## src/rtl/abh.sv

```systemverilog
// abh: address-bus-high stage of the 65C02 datapath; drives ADH, holds ABH/PCH/AHH,
// and repairs deferred page crossings with a one-cycle FIX stall.
`default_nettype none

module abh #(
  parameter logic [7:0] RESET_ABH  = 8'hFF,
  parameter logic [7:0] STACK_PAGE = 8'h01
) (
  input  logic       clk,
  input  logic       RST,
  input  logic       CI,
  input  logic       pcl_co,
  input  logic [7:0] DB,
  input  logic [3:0] op,
  input  logic       ld_ahh,
  input  logic       ld_pc,
  output logic [7:0] ADH,
  output logic [7:0] ABH,
  output logic [7:0] PCH,
  output logic [7:0] AHH,
  output logic       fix
);

  typedef enum logic [0:0] {
    S_IDLE = 1'b0,
    S_FIX  = 1'b1
  } state_t;

  localparam logic [1:0] F_INC   = 2'b00;
  localparam logic [1:0] F_STACK = 2'b01;
  localparam logic [1:0] F_ADD   = 2'b10;
  localparam logic [1:0] F_DEFER = 2'b11;

  state_t     state_q, state_d;
  logic [7:0] abh_q, pch_q, ahh_q;
  logic       fix_q;
  logic [7:0] base_w;
  logic [7:0] adh_w;

  always_comb begin
    base_w = 8'h00;
    case (op[3:2])
      2'b00:   base_w = 8'h00;
      2'b01:   base_w = DB;
      2'b10:   base_w = ahh_q;
      default: base_w = pch_q;
    endcase
  end

  // In FIX the previous (uncorrected) high byte is bumped; op and CI are ignored.
  always_comb begin
    adh_w   = base_w;
    state_d = S_IDLE;
    if (state_q == S_FIX) begin
      adh_w = abh_q + 8'd1;
    end else begin
      case (op[1:0])
        F_INC:   adh_w = base_w + {7'd0, CI};
        F_STACK: adh_w = STACK_PAGE;
        F_ADD:   adh_w = base_w + abh_q + {7'd0, CI};
        F_DEFER: begin
          adh_w = base_w;
          if (CI) state_d = S_FIX;
        end
        default: adh_w = base_w;
      endcase
    end
  end

  always_ff @(posedge clk or posedge RST) begin
    if (RST) begin
      state_q <= S_IDLE;
      fix_q   <= 1'b0;
      abh_q   <= RESET_ABH;
      pch_q   <= 8'h00;
      ahh_q   <= 8'h00;
    end else begin
      state_q <= state_d;
      fix_q   <= (state_d == S_FIX);
      abh_q   <= adh_w;
      if (ld_ahh) ahh_q <= DB;
      // PCH follows the registered ABH, mirroring the low-stage PCL path.
      if (ld_pc) pch_q <= abh_q + {7'd0, pcl_co};
    end
  end

  assign ADH = adh_w;
  assign ABH = abh_q;
  assign PCH = pch_q;
  assign AHH = ahh_q;
  assign fix = fix_q;

endmodule

`default_nettype wire

```

## config.mk

```make
export PLATFORM = asap7
export DESIGN_NAME = abh
export DESIGN_NICKNAME = d
export VERILOG_FILES = /design/src/rtl/abh.sv
export SDC_FILE = /design/constraint.sdc
export NUM_CORES = 1
export LEC_CHECK = 0
export BUFFER_PORTS_ARGS = -buffer_cell BUFx2_ASAP7_75t_R
export CORE_MARGIN = 1
export CORE_UTILIZATION = 55
export CORNER = WC
export CTS_CLUSTER_DIAMETER = 50
export DETAILED_ROUTE_END_ITERATION = 8
export PLACE_DENSITY = 0.8
export SLEW_MARGIN = 40
export SYNTH_ARGS = -nofsm -noshare
export SYNTH_HDL_FRONTEND = slang
export SYNTH_SLANG_ARGS = --single-unit
```

## constraint.sdc

```tcl
# times in ps, capacitances in fF
create_clock -name clk -period 1675 [get_ports clk]
set_clock_uncertainty 20 [all_clocks]
set_input_delay 502.5 -clock clk [delete_from_list [all_inputs] [get_ports clk]]
set_output_delay 502.5 -clock clk [all_outputs]
set_load 5 [all_outputs]
```

* Yosys cells after proc, flatten, opt, wreduce, memory -nomap -nowiden
Cells that the tools add are included.
** Word-level totals
- Logic and storage cells :: 22
- Input bits :: 18
- Flip-flop bits (word level) :: 25
- Output and inout bits :: 33
** Cells by class
- Muxes and demuxes :: 6
- Reductions and logical operators :: 2
- Equality and inequality tests :: 5
- Add/sub/neg operators :: 5
** Operators by type and width (count)
- 8-bit one-hot mux with 4 select lines :: 1
- 8-bit by 1-bit adder with 8-bit output :: 3
- 8-bit one-hot mux with 3 select lines :: 1
- 8-bit by 1-bit adder with 8-bit output (second input constant) :: 1
- 8-bit adder :: 1
- 8-bit 2-to-1 mux :: 1
- 2-bit equality test (second input constant) :: 3
- 2-bit by 1-bit equality test with 1-bit output (second input constant) :: 2
- 2-bit logical NOT :: 2
- 1-bit 2-to-1 mux :: 3

* Depth between registers and ports, before layout
Gate-level depths: netlist of run 1.
- Depth in word-level cells :: 6
- Gate-level depth with buffers :: 12
- Mapped depth without buffers :: 12

* Least setup slack after synthesis of run 1
No wires, ideal clock.
- Kind :: input to output
- Start point :: input port op[3]
- End point :: output port ADH[6]
- Data arrival time :: 1021.5 ps
- Buffers on the path :: 1
- Required time :: 1152.5 ps
- Setup slack :: 131.0 ps
- Stages :: 12
- Cell sequence :: BUFx6f AND2x2 OR2x2 AOI22x1 FAx1 FAx1 OA21x2 AO32x1 OA31x2 MAJx2 AO21x1 AO221x1
** Between the ends
- Word-level cells in the longest chain between the ends :: 6
- Elaborated cells on any way between the ends :: 9
- Those cells by class :: 3 x add/sub; 2 x eq/ne; 3 x mux; 1 x reduce/logical
** RTL lines
- start: declaration :: RTL line 14 : input logic [3:0] op,
- 2-bit equality test (tied with other cells) :: RTL line 42 : case (op[3:2])
- 8-bit one-hot mux with 3 select lines * :: RTL line 42
- 8-bit adder :: RTL line 60 : F_ADD: adh_w = base_w + abh_q + {7'd0, CI};
- 8-bit by 1-bit adder with 8-bit output :: RTL line 60
- 8-bit one-hot mux with 4 select lines * :: RTL line 57 : case (op[1:0])
- 8-bit 2-to-1 mux * :: RTL line 54 : if (state_q == S_FIX) begin
- end: declaration :: RTL line 17 : output logic [7:0] ADH,
Every way passes the cells marked *; elsewhere a longest branch is shown, timed or not.

* Worst setup path in the final report of run 1
Same ends and word-level chain as after synthesis.

==> summary.md, run 1 <==
| Metric | Value |
|---|---|
| Root Driver | BUFx2 |
| Synth warn | 1 |
| Die Area | 101 sq um |
| CTS Hold Bufs | 0 |
| Site row count | 29 |
| Slew Viols, Final | 0 |
| Setup ws final | between 20 and 30 ps |
| Pre-antenna DRT Iters | 4 |
| Setup WS pre-CTS | 31.7 ps |
| Final Util | approximately 67% |
| Syn avg cell area | roughly 0.12 sq um |
| Initial DRC Count | between 70 and 80 |
| Placed cells | slightly above 400 |
| Die X | 10.1 um |
| Worst-Skew Late Latency | roughly 77 ps |
| Most used DFF post-synth | DFFASRHQNx1 |
| Top cell type's share of synthesized area | 26.5% |
| Comb power frac | 60.0% |
| First-pass GRT wire length | 1230 um |
| Ant diodes | 0 |
| Largest net degree at the start of global routing | 26 |
| Pint | between 0.03 and 0.04 mW |
| RSZ-0062 raised after global routing | no |
| Die Y | approximately 10 um |
| Area grow syn2layout | 16.5% |
| Port bufs | 50 |
| Worst slew pin tran | 147 ps |
| Max Cap Viol | 0 |
| Post-synth top cells | INVx1, AO21x1, DFFASRHQNx1 |
| Avg WL per Cell | around 1.8 um |
| Area of the multi-input gates | between 20 and 25 sq um |
| Sequential share of power | about 28% |
| GR peak layer | M2 |
| Mapped Cells | approximately 290 |
| Final hold vios | 0 |
| Net count, final | 377 |
| Critical path required time | between 1000 and 1500 ps |
| Grt M2 use | 21.0% |
| CTS H-tree lvls | 1 |
| Setup crit start kind | input pin |
| Dpl hpwl | 631 um |
| Hold Crit Class | register to register |
| P_sw | 0.0296 mW |
| Post-synthesis sequential area ratio | 26.5% |
| Remaining antenna violation count | 0 |
| Status | finished clean |
| CP arrival | approximately 1100 ps |
| Core Region | 62.6 sq um |
| CP Class | input pin to primary output |
| Critical path capture point type | primary output |
| Fmax | slightly above 600 MHz |
| CTS tree | done |
| Layout Cells excl Fill | between 400 and 500 |
| Setup TNS | 0 ps |
| Post-synth ARST share | between 90% and 100% |
| Post-cts gate resize count | 0 |
| Switch share | between 40% and 50% |
| IO Count | around 50 |
| Post-synth top area cell | DFFASRHQNx1 |
| Final setup fails | 0 |
| Final wirelength | 755 um |
| Maximum VDD drop | 414 uV |
| Fin crit period | approximately 1600 ps |
| Placed inst area | 41.0 sq um |
| Clock network power share | between 10% and 20% |
| DRC | 0 |
| Initial core utilization | between 50% and 60% |
| Headroom to the max-slew limit | 54.1% |
| Via density | 6.82 |
| Gr usage total | under 10% |
| Crit path max fanout | 8 |
| Grt M3 use | roughly a fifth |
| Most common cell in the synthesized netlist | INVx1 |
| Final period utilization | a little over nine tenths |
| Clock Tree Buf Depth | 2 |
| Grt M4 use | under 10% |
| DR vias | around 2,800 |
| Share of cells above drive strength 1 | between 30% and 40% |
| Synth top area cells | DFFASRHQNx1, AO21x1, XNOR2x2 |
| GRT overflow | 0 |
| Yosys cell types | 39 |
| Fin area | ~42 sq um |
| GPL Wtd Cong | approximately 0.58 |
| Seq cells post-synth | 25 |
| CTS Sinks | 25 |
| Post-synthesis cell area | approximately 36 sq um |
| Worst-path clk slew | about 70 ps |
| Postcts setup bufs | 0 |
| FF+latch area | roughly 9.5 sq um |
| Fillcell total | about 360 |
| Leakage power total | a little under 400 nW |
| Vias in the first global route | 2,639 |
| Power per Cell Area | around 1600 nW/um^2 |
| TritonCTS Buffers | 3 |
## logic make-up after synthesis
group / Yosys count / share of synthesized area (%)
DFF: 25 / 26.5
other: 1 / 0.122
xor gates and xnor gates: 20 / 9.08
adders and majority gates: 5 / 2.24
AOI/OAI and AO/OA: 90 / 29.9
buffers and inverters: 57 / 9.08
and+or+nand+nor: 90 / 23.1
## layout by cell type (no fill, tap or decap), drive strengths merged, types with 2 or more instances in the layout
master	synthesis	layout
AND2	17	17
AND3	8	8
AND4	2	2
AO21	28	28
AO211	2	2
AO22	2	2
AO221	6	6
AOI211	3	3
AOI22	7	7
BUF	14	58
DFFASRHQN	25	25
FA	2	2
INV	43	43
MAJ	3	3
NAND2	24	24
NOR2	15	15
NOR3	2	2
OA21	20	20
OA211	6	6
OA31	4	4
OAI21	8	8
OR2	6	6
OR3	10	10
OR4	3	3
OR5	2	2
TIEHI	1	25
XNOR2	17	17
XOR2	3	3
## path summary, 6_finish.rpt
check / endpoint / cells after the start / slack [ps] / from
worst min-delay path: PCH[1] / 2 / 88 / PCH[1]
worst min register to register: PCH[1] / 2 / 88 / PCH[1]
worst max register to register: ABH[4] / 12 / 1001 / PCH[0]
max in group asynchronous: ABH[1] / 3 / 1129 / RST
worst max-delay path: ADH[6] / 14 / 26 / op[3]
min in group asynchronous: PCH[6] / 2 / 403 / RST
## registers in the layout (all words and copies together) (netlist names)
signal  cells
fix         1
AHH         8
ABH         8
PCH         8
## routing by layer
| layer | routed length [um] | part of all wire [%] | vias to the layer above |
|---|---|---|---|
| M1 | - | - | 1080 |
| M2 | 274 | 36 | 1533 |
| M3 | 373 | 49 | 177 |
| M4 | 78 | 10 | 35 |
| M5 | 29 | 3.8 | 0 |
| M6 | 0 | 0 | 0 |
| M7 | 0 | 0 | - |
## power by group through the flow
stage / logic (mW) / clock network, mW / registers (mW)
floorplan: 0.0347 / 0 / 0.0171
global placement: 0.0391 / 0 / 0.0189
detailed placement: 0.0394 / 0 / 0.0189
CTS: 0.0395 / 0.00805 / 0.0186
global route: 0.0413 / 0.00844 / 0.0189
finish: 0.0396 / 0.00783 / 0.0186
## critical path: stages
cell and delay (ps):
BUFx2 40, INVx2 36, AND2x2 42, OR2x2 29, AOI22x1 23, FAx1 59, FAx1 70, OA21x2 54
AO32x1 49, OA31x2 44, MAJx2 48, AO21x1 33, AO221x1 48, BUFx2 45
## per-stage QoR
| stage | hold WS [ps] | power, mW |
|---|---|---|
| 6_report | 88.2 | 0.0661 |
| 5_1_grt | 91.5 | 0.0686 |
| 4_1_cts | 87.8 | 0.0662 |
| 3_5_place_dp | 89.9 | 0.0584 |
| 3_3_place_gp | 88.4 | 0.0580 |
| 2_1_floorplan | 83.9 | 0.0517 |
## layout make-up
class | instances | area share, %
clock buffer | 4 | 1.01
timing repair buffer | 54 | 9.78
inverter | 43 | 4.61
tap | 58 | 4.05
multi-input combinational | 205 | 55.2
tie | 25 | 2.62
sequential | 25 | 22.7
Note: power is estimated with default switching activity, not from simulation.
==> inputs of run 2 (changes only) <==
--- a/config.mk
+++ b/config.mk
@@ -7,5 +7,5 @@
 export LEC_CHECK = 0
 export BUFFER_PORTS_ARGS = -buffer_cell BUFx2_ASAP7_75t_R
-export CORE_MARGIN = 1
+export CORE_MARGIN = 1.2
 export CORE_UTILIZATION = 55
 export CORNER = WC
==> constraint.sdc (replaced) <==
# times in ps, capacitances in fF
create_clock -name clk -period 1675 [get_ports clk]
set_clock_uncertainty 20 [all_clocks]
set_input_delay 335 -clock clk [delete_from_list [all_inputs] [get_ports clk]]
set_output_delay 335 -clock clk [all_outputs]
set_load 5 [all_outputs]
==> summary.md, run 2 (synthesized netlist as in run 1, its figures left out) <==
| Metric | Value |
|---|---|
| Status | finished clean |
| Area grow syn2layout | 15.0% |
| Pre-antenna DRT Iters | 4 |
| Final setup fails | 0 |
| Avg WL per Cell | about 1.9 um |
| Share of cells above drive strength 1 | between 30% and 40% |
| Critical path required time | 1320 ps |
| Setup crit start kind | input pin |
| CTS Hold Bufs | 0 |
| Fmax | between 700 and 800 MHz |
| DR vias | 2,825 |
| CP Class | input pin to primary output |
| Slew Viols, Final | 0 |
| Die X | about 10 um |
| Placed inst area | slightly above 40 sq um |
| CTS tree | done |
| IO Count | 51 |
| Max Cap Viol | 0 |
| Power per Cell Area | 1560 nW/um^2 |
| Root Driver | BUFx2 |
| Vias in the first global route | 2,607 |
| GRT overflow | 0 |
| Dpl hpwl | 630 um |
| Final period utilization | roughly 80% |
| CP arrival | 990 ps |
| Worst-path clk slew | 70 ps |
| Maximum VDD drop | between 300 and 400 uV |
| Headroom to the max-slew limit | approximately 55% |
| Initial core utilization | 57.2% |
| Postcts setup bufs | 0 |
| Die Y | 10.5 um |
| Worst-Skew Late Latency | ~77 ps |
| Port bufs | 50 |
| Largest net degree at the start of global routing | 26 |
| Final wirelength | between 700 and 800 um |
| Commonest non-fill, non-tap cell in the layout | BUFx2 |
| Via density | around 6.9 |
| Ant diodes | 0 |
| Core Region | approximately 63 sq um |
| Leakage power total | about 380 nW |
| DRC | 0 |
| Initial DRC Count | 44 |
| Crit path max fanout | 15 |
| Site row count | 29 |
| RSZ-0062 raised after global routing | no |
| CTS H-tree lvls | 1 |
| First-pass GRT wire length | 1250 um |
| Final hold vios | 0 |
| Critical path capture point type | primary output |
| Worst slew pin tran | around 150 ps |
| Setup TNS | 0 ps |
| Gr usage total | 8.72% |
| CTS Sinks | 25 |
| Die Area | about 110 sq um |
| Fin area | between 40 and 50 sq um |
| TritonCTS Buffers | 3 |
| Remaining antenna violation count | 0 |
| GPL Wtd Cong | between 0.6 and 0.7 |
| Post-cts gate resize count | 0 |
| Fin crit period | ~1300 ps |
| Hold Crit Class | register to register |
| Fillcell total | approximately 360 |
| Most frequent cells in the layout | BUFx2, INVx1, AO21x1 |
| Clock Tree Buf Depth | 2 |
| Net count, final | between 300 and 400 |
==> run 2: path summary, 6_finish.rpt <==
| check | from | endpoint | slack, ps | cells after the start |
|---|---|---|---|---|
| max | op[3] | ADH[6] | 330 | 14 |
| min | PCH[1] | PCH[1] | 89 | 2 |
| max reg2reg | PCH[0] | ABH[4] | 1011 | 12 |
| min reg2reg | PCH[1] | PCH[1] | 89 | 2 |
| max in group asynchronous | RST | ABH[2] | 1301 | 2 |
| min in group asynchronous | RST | PCH[7] | 255 | 2 |
==> run 2: stage by stage <==
step           worst slack, ps  utilization (%)  total power, mW  hold slack (ps)  instances
4_1_cts                    331             65.8           0.0645             88.1        410
5_1_grt                    298             65.8           0.0669             93.3        410
3_3_place_gp               347             65.3           0.0581             89.9        406
6_report                   330             65.8           0.0643             88.7        410
3_5_place_dp               332             65.3           0.0583             89.5        406
2_1_floorplan              466                -           0.0517             83.9        312
==> run 2: routing by layer <==
layer / routed length [um] / global-route usage [%] / vias up
M1: - / - / 1073
M2: 275 / 18.9 / 1550
M3: 402 / 18.6 / 171
M4: 72 / 2.63 / 31
M5: 25 / 2.01 / 0
M6: 0 / 0 / 0
M7: 0 / 0 / -
==> run 2: worst max-delay path, cell delays in order <==
cell	delay, ps
BUFx2	59
INVx2	48
AND2x2	45
OR2x2	36
AOI22x1	33
FAx1	51
FAx1	76
OA21x2	52
AO32x1	38
OA31x2	49
MAJx2	39
AOI211x1	26
AO221x1	55
BUFx2	45
==> run 2: final cells by class <==
class	count	area (sq um)	share of cell area, %
timing repair buffer	50	3.65	8.85
tap	58	1.69	4.11
sequential	25	9.48	23.0
inverter	43	1.94	4.71
clock buffer	4	0.292	0.708
multi-input combinational	205	23.1	56.0
tie	25	1.09	2.65
==> run 2: power by group <==
part,leakage (nW),switching (mW),internal (mW)
registers,59.5,0.00377,0.0148
clock network,3.77,0.00437,0.00190
logic,317,0.0214,0.0177
total,380,0.0295,0.0344
==> inputs of run 3 (changes only) <==
Settings changed: ABC_AREA set to 1.
Clock period 1675 ps to 1325 ps, I/O delays scaled along.
==> summary.md, run 3 <==
| Metric | Value |
|---|---|
| Critical path capture point type | primary output |
| CTS tree | done |
| CTS Hold Bufs | 0 |
| Post-synthesis cell area | approximately 35 sq um |
| Largest net degree at the start of global routing | 17 |
| Clock Tree Buf Depth | 2 |
| Net count, final | 377 |
| Status | finished clean |
| Worst r2r path cells | 13 |
| Worst Path Buf+Inv | 4 |
| Yosys cell types | 33 |
| Max Cap Viol | 0 |
| Setup WS pre-CTS | around 220 ps |
| Fin crit period | 1101 ps |
| Remaining antenna violation count | 0 |
| Initial core utilization | around three fifths |
| Port bufs | 50 |
| Post-synthesis sequential area ratio | a little over a quarter |
| Most used DFF post-synth | DFFASRHQNx1 |
| Maximum VDD drop | roughly 500 uV |
| Headroom to the max-slew limit | 51.2% |
| Area of the multi-input gates | 22.3 sq um |
| Area grow syn2layout | 18.7% |
| Power per Cell Area | around 1700 nW/um^2 |
| Post-synth ARST share | 100% |
| Final period utilization | between 80% and 90% |
| Worst-path clk slew | approximately 68 ps |
| CTS H-tree lvls | 1 |
| CP arrival | a little over 800 ps |
| Setup ws final | approximately 220 ps |
| Ant diodes | 0 |
| Avg WL per Cell | around 1.6 um |
| Fmax | 908 MHz |
| Die X | approximately 10 um |
| R2R Path Start | AHH[0] |
| CP Class | input pin to primary output |
| Dpl hpwl | roughly 580 um |
| Via density | roughly 6.2 |
| Crit path cell chain | BUFx2 > INVx3 > NOR2x2 > NAND2x1 > AND2x2 > FAx1 > INVx1 > NAND2x1 > AOI21x1 > OAI21x1 > AND2x2 > OAI21x1 > AOI21x1 > OAI21x1 > NAND2x2 > BUFx2 |
| Core Region | between 50 and 60 sq um |
| Post-synth top area cell | DFFASRHQNx1 |
| First-pass GRT wire length | 1140 um |
| Hold Path Cell Cnt | 1 |
| Critical path required time | roughly 1000 ps |
| Slowest CP cell | FAx1 |
| CTS Sinks | 25 |
| Mapped Cells | 281 |
| DR vias | approximately 2,600 |
| Leakage power total | 379 nW |
| Initial DRC Count | 45 |
| Gr usage total | between 7 and 8% |
| Syn avg cell area | 0.124 sq um |
| Synth warn | 1 |
| Site row count | 28 |
| Min-delay src | PCH[7] |
| FF+latch area | about 9.5 sq um |
| Setup TNS | 0 ps |
| Final hold vios | 0 |
| Vias in the first global route | 2,485 |
| Reg-to-Reg End | ABH[5] |
| Largest stage delay, worst path | slightly above 50 ps |
| Share of cells above drive strength 1 | between 20% and 30% |
| Crit path max fanout | 8 |
| Die Area | around 110 sq um |
| Reg2reg setup slack | roughly 740 ps |
| Die Y | around 10 um |
| Cell mode on critical path | OAI21x1 |
| Commonest non-fill, non-tap cell in the layout | BUFx2 |
| Worst slew pin tran | 156 ps |
| IO Count | roughly 50 |
| Design Power | slightly above 0.07 mW |
| Pre-antenna DRT Iters | 4 |
| Setup crit start kind | input pin |
| RSZ-0062 raised after global routing | no |
| Hold Crit Class | register to register |
| Fillcell total | 347 |
| Critical path's top delay family | simple AND/OR/NAND/NOR gates |
| Final setup fails | 0 |
| Slew Viols, Final | 0 |
| TritonCTS Buffers | 3 |
| Synth top area cells | DFFASRHQNx1, NAND2x1, NOR2x1 |
| Seq cells post-synth | 25 |
| Most common cell in the synthesized netlist | INVx1 |
| Post-synth top cells | INVx1, NAND2x1, NOR2x1 |
| GRT overflow | 0 |
| Most frequent cells in the layout | BUFx2, INVx1, NAND2x1 |
| Hold EP | PCH[7] |
| Final wirelength | between 600 and 700 um |
| Post-cts gate resize count | 0 |
| Root Driver | BUFx2 |
| Top cell type's share of synthesized area | between 20% and 30% |
| Worst-Skew Late Latency | roughly 76 ps |
| Postcts setup bufs | 0 |
| DRC | 0 |
| GPL Wtd Cong | a little under 0.6 |
## run 3: cell types whose count changed in the layout (fill, tap and decap cells not counted), sizes merged, moves of 6 or more
cell   previous run  this run
AND2             17         7
AO221             6         0
AOI21             1        19
INV              43        52
NAND2            24        44
NAND3             1         8
NOR2             15        37
OA21             20         3
OAI21             8        14
OR2               6         0
XNOR2            17         1
XOR2              3        11
## run 3: power by group
group	total, mW	switching (mW)	internal (mW)
clock network	0.00793	0.00552	0.00241
registers	0.0200	0.00262	0.0173
logic	0.0432	0.0273	0.0156
## run 3: worst max-delay path by stage
stage | from | endpoint | slack [ps] | cells after the start
global route | op[3] | ADH[5] | 191 | 16
global placement | op[3] | ADH[5] | 231 | 16
CTS | op[3] | ADH[5] | 223 | 16
floorplan | op[3] | ADH[4] | 348 | 11
detailed placement | op[3] | ADH[5] | 224 | 16
finish | op[3] | ADH[5] | 224 | 16
## run 3: worst reg2reg max path, stage delays in order, from the launching register on
cell and delay [ps]:
DFFASRHQNx1 113, INVx1 31, NAND2x1 29, AND2x2 48, FAx1 50, INVx1 40, NAND2x1 27, AOI21x1 23
OAI21x1 49, AND2x2 44, OAI21x1 15, AOI21x1 21, OAI21x1 25, NAND2x2 25
## run 3: area by class of cell
| cell class | count | area share, % |
|---|---|---|
| Inverter | 52 | 5.91 |
| Tap cell | 56 | 3.96 |
| Timing Repair Buffer | 52 | 9.55 |
| Sequential cell | 25 | 23.0 |
| Clock buffer | 4 | 0.708 |
| Tie cell | 25 | 2.65 |
| Multi-Input combinational cell | 198 | 54.2 |
## run 3: metrics by stage
stage / hold WS (ps) / area [sq um] / instances / util (%)
6_report: 59.3 / 41.2 / 412 / 69.1
5_1_grt: 62.3 / 41.2 / 412 / 69.1
4_1_cts: 59.7 / 41.2 / 412 / 69.1
3_5_place_dp: 61.8 / 40.9 / 408 / 68.6
3_3_place_gp: 61.0 / 40.6 / 406 / 68.2
2_1_floorplan: 58.1 / 35.8 / 305 / -
## run 3: kinds of logic after synthesis
logic type / synth area share, %
buffers and inverters: 8.23
other: 0.126
XOR/XNOR: 5.54
adder cells (fa/ha/maj): 1.55
AO/OA/AOI/OAI: 23.6
AND/OR/NAND/NOR: 33.7
flip-flops: 27.3
## run 3: per-layer routing
layer / wire, um / global-route usage (%)
M3: 333 / 15.9
M5: 29 / 2.64
M6: 0 / 0
M7: 0 / 0
M4: 47 / 1.29
M2: 258 / 18.5
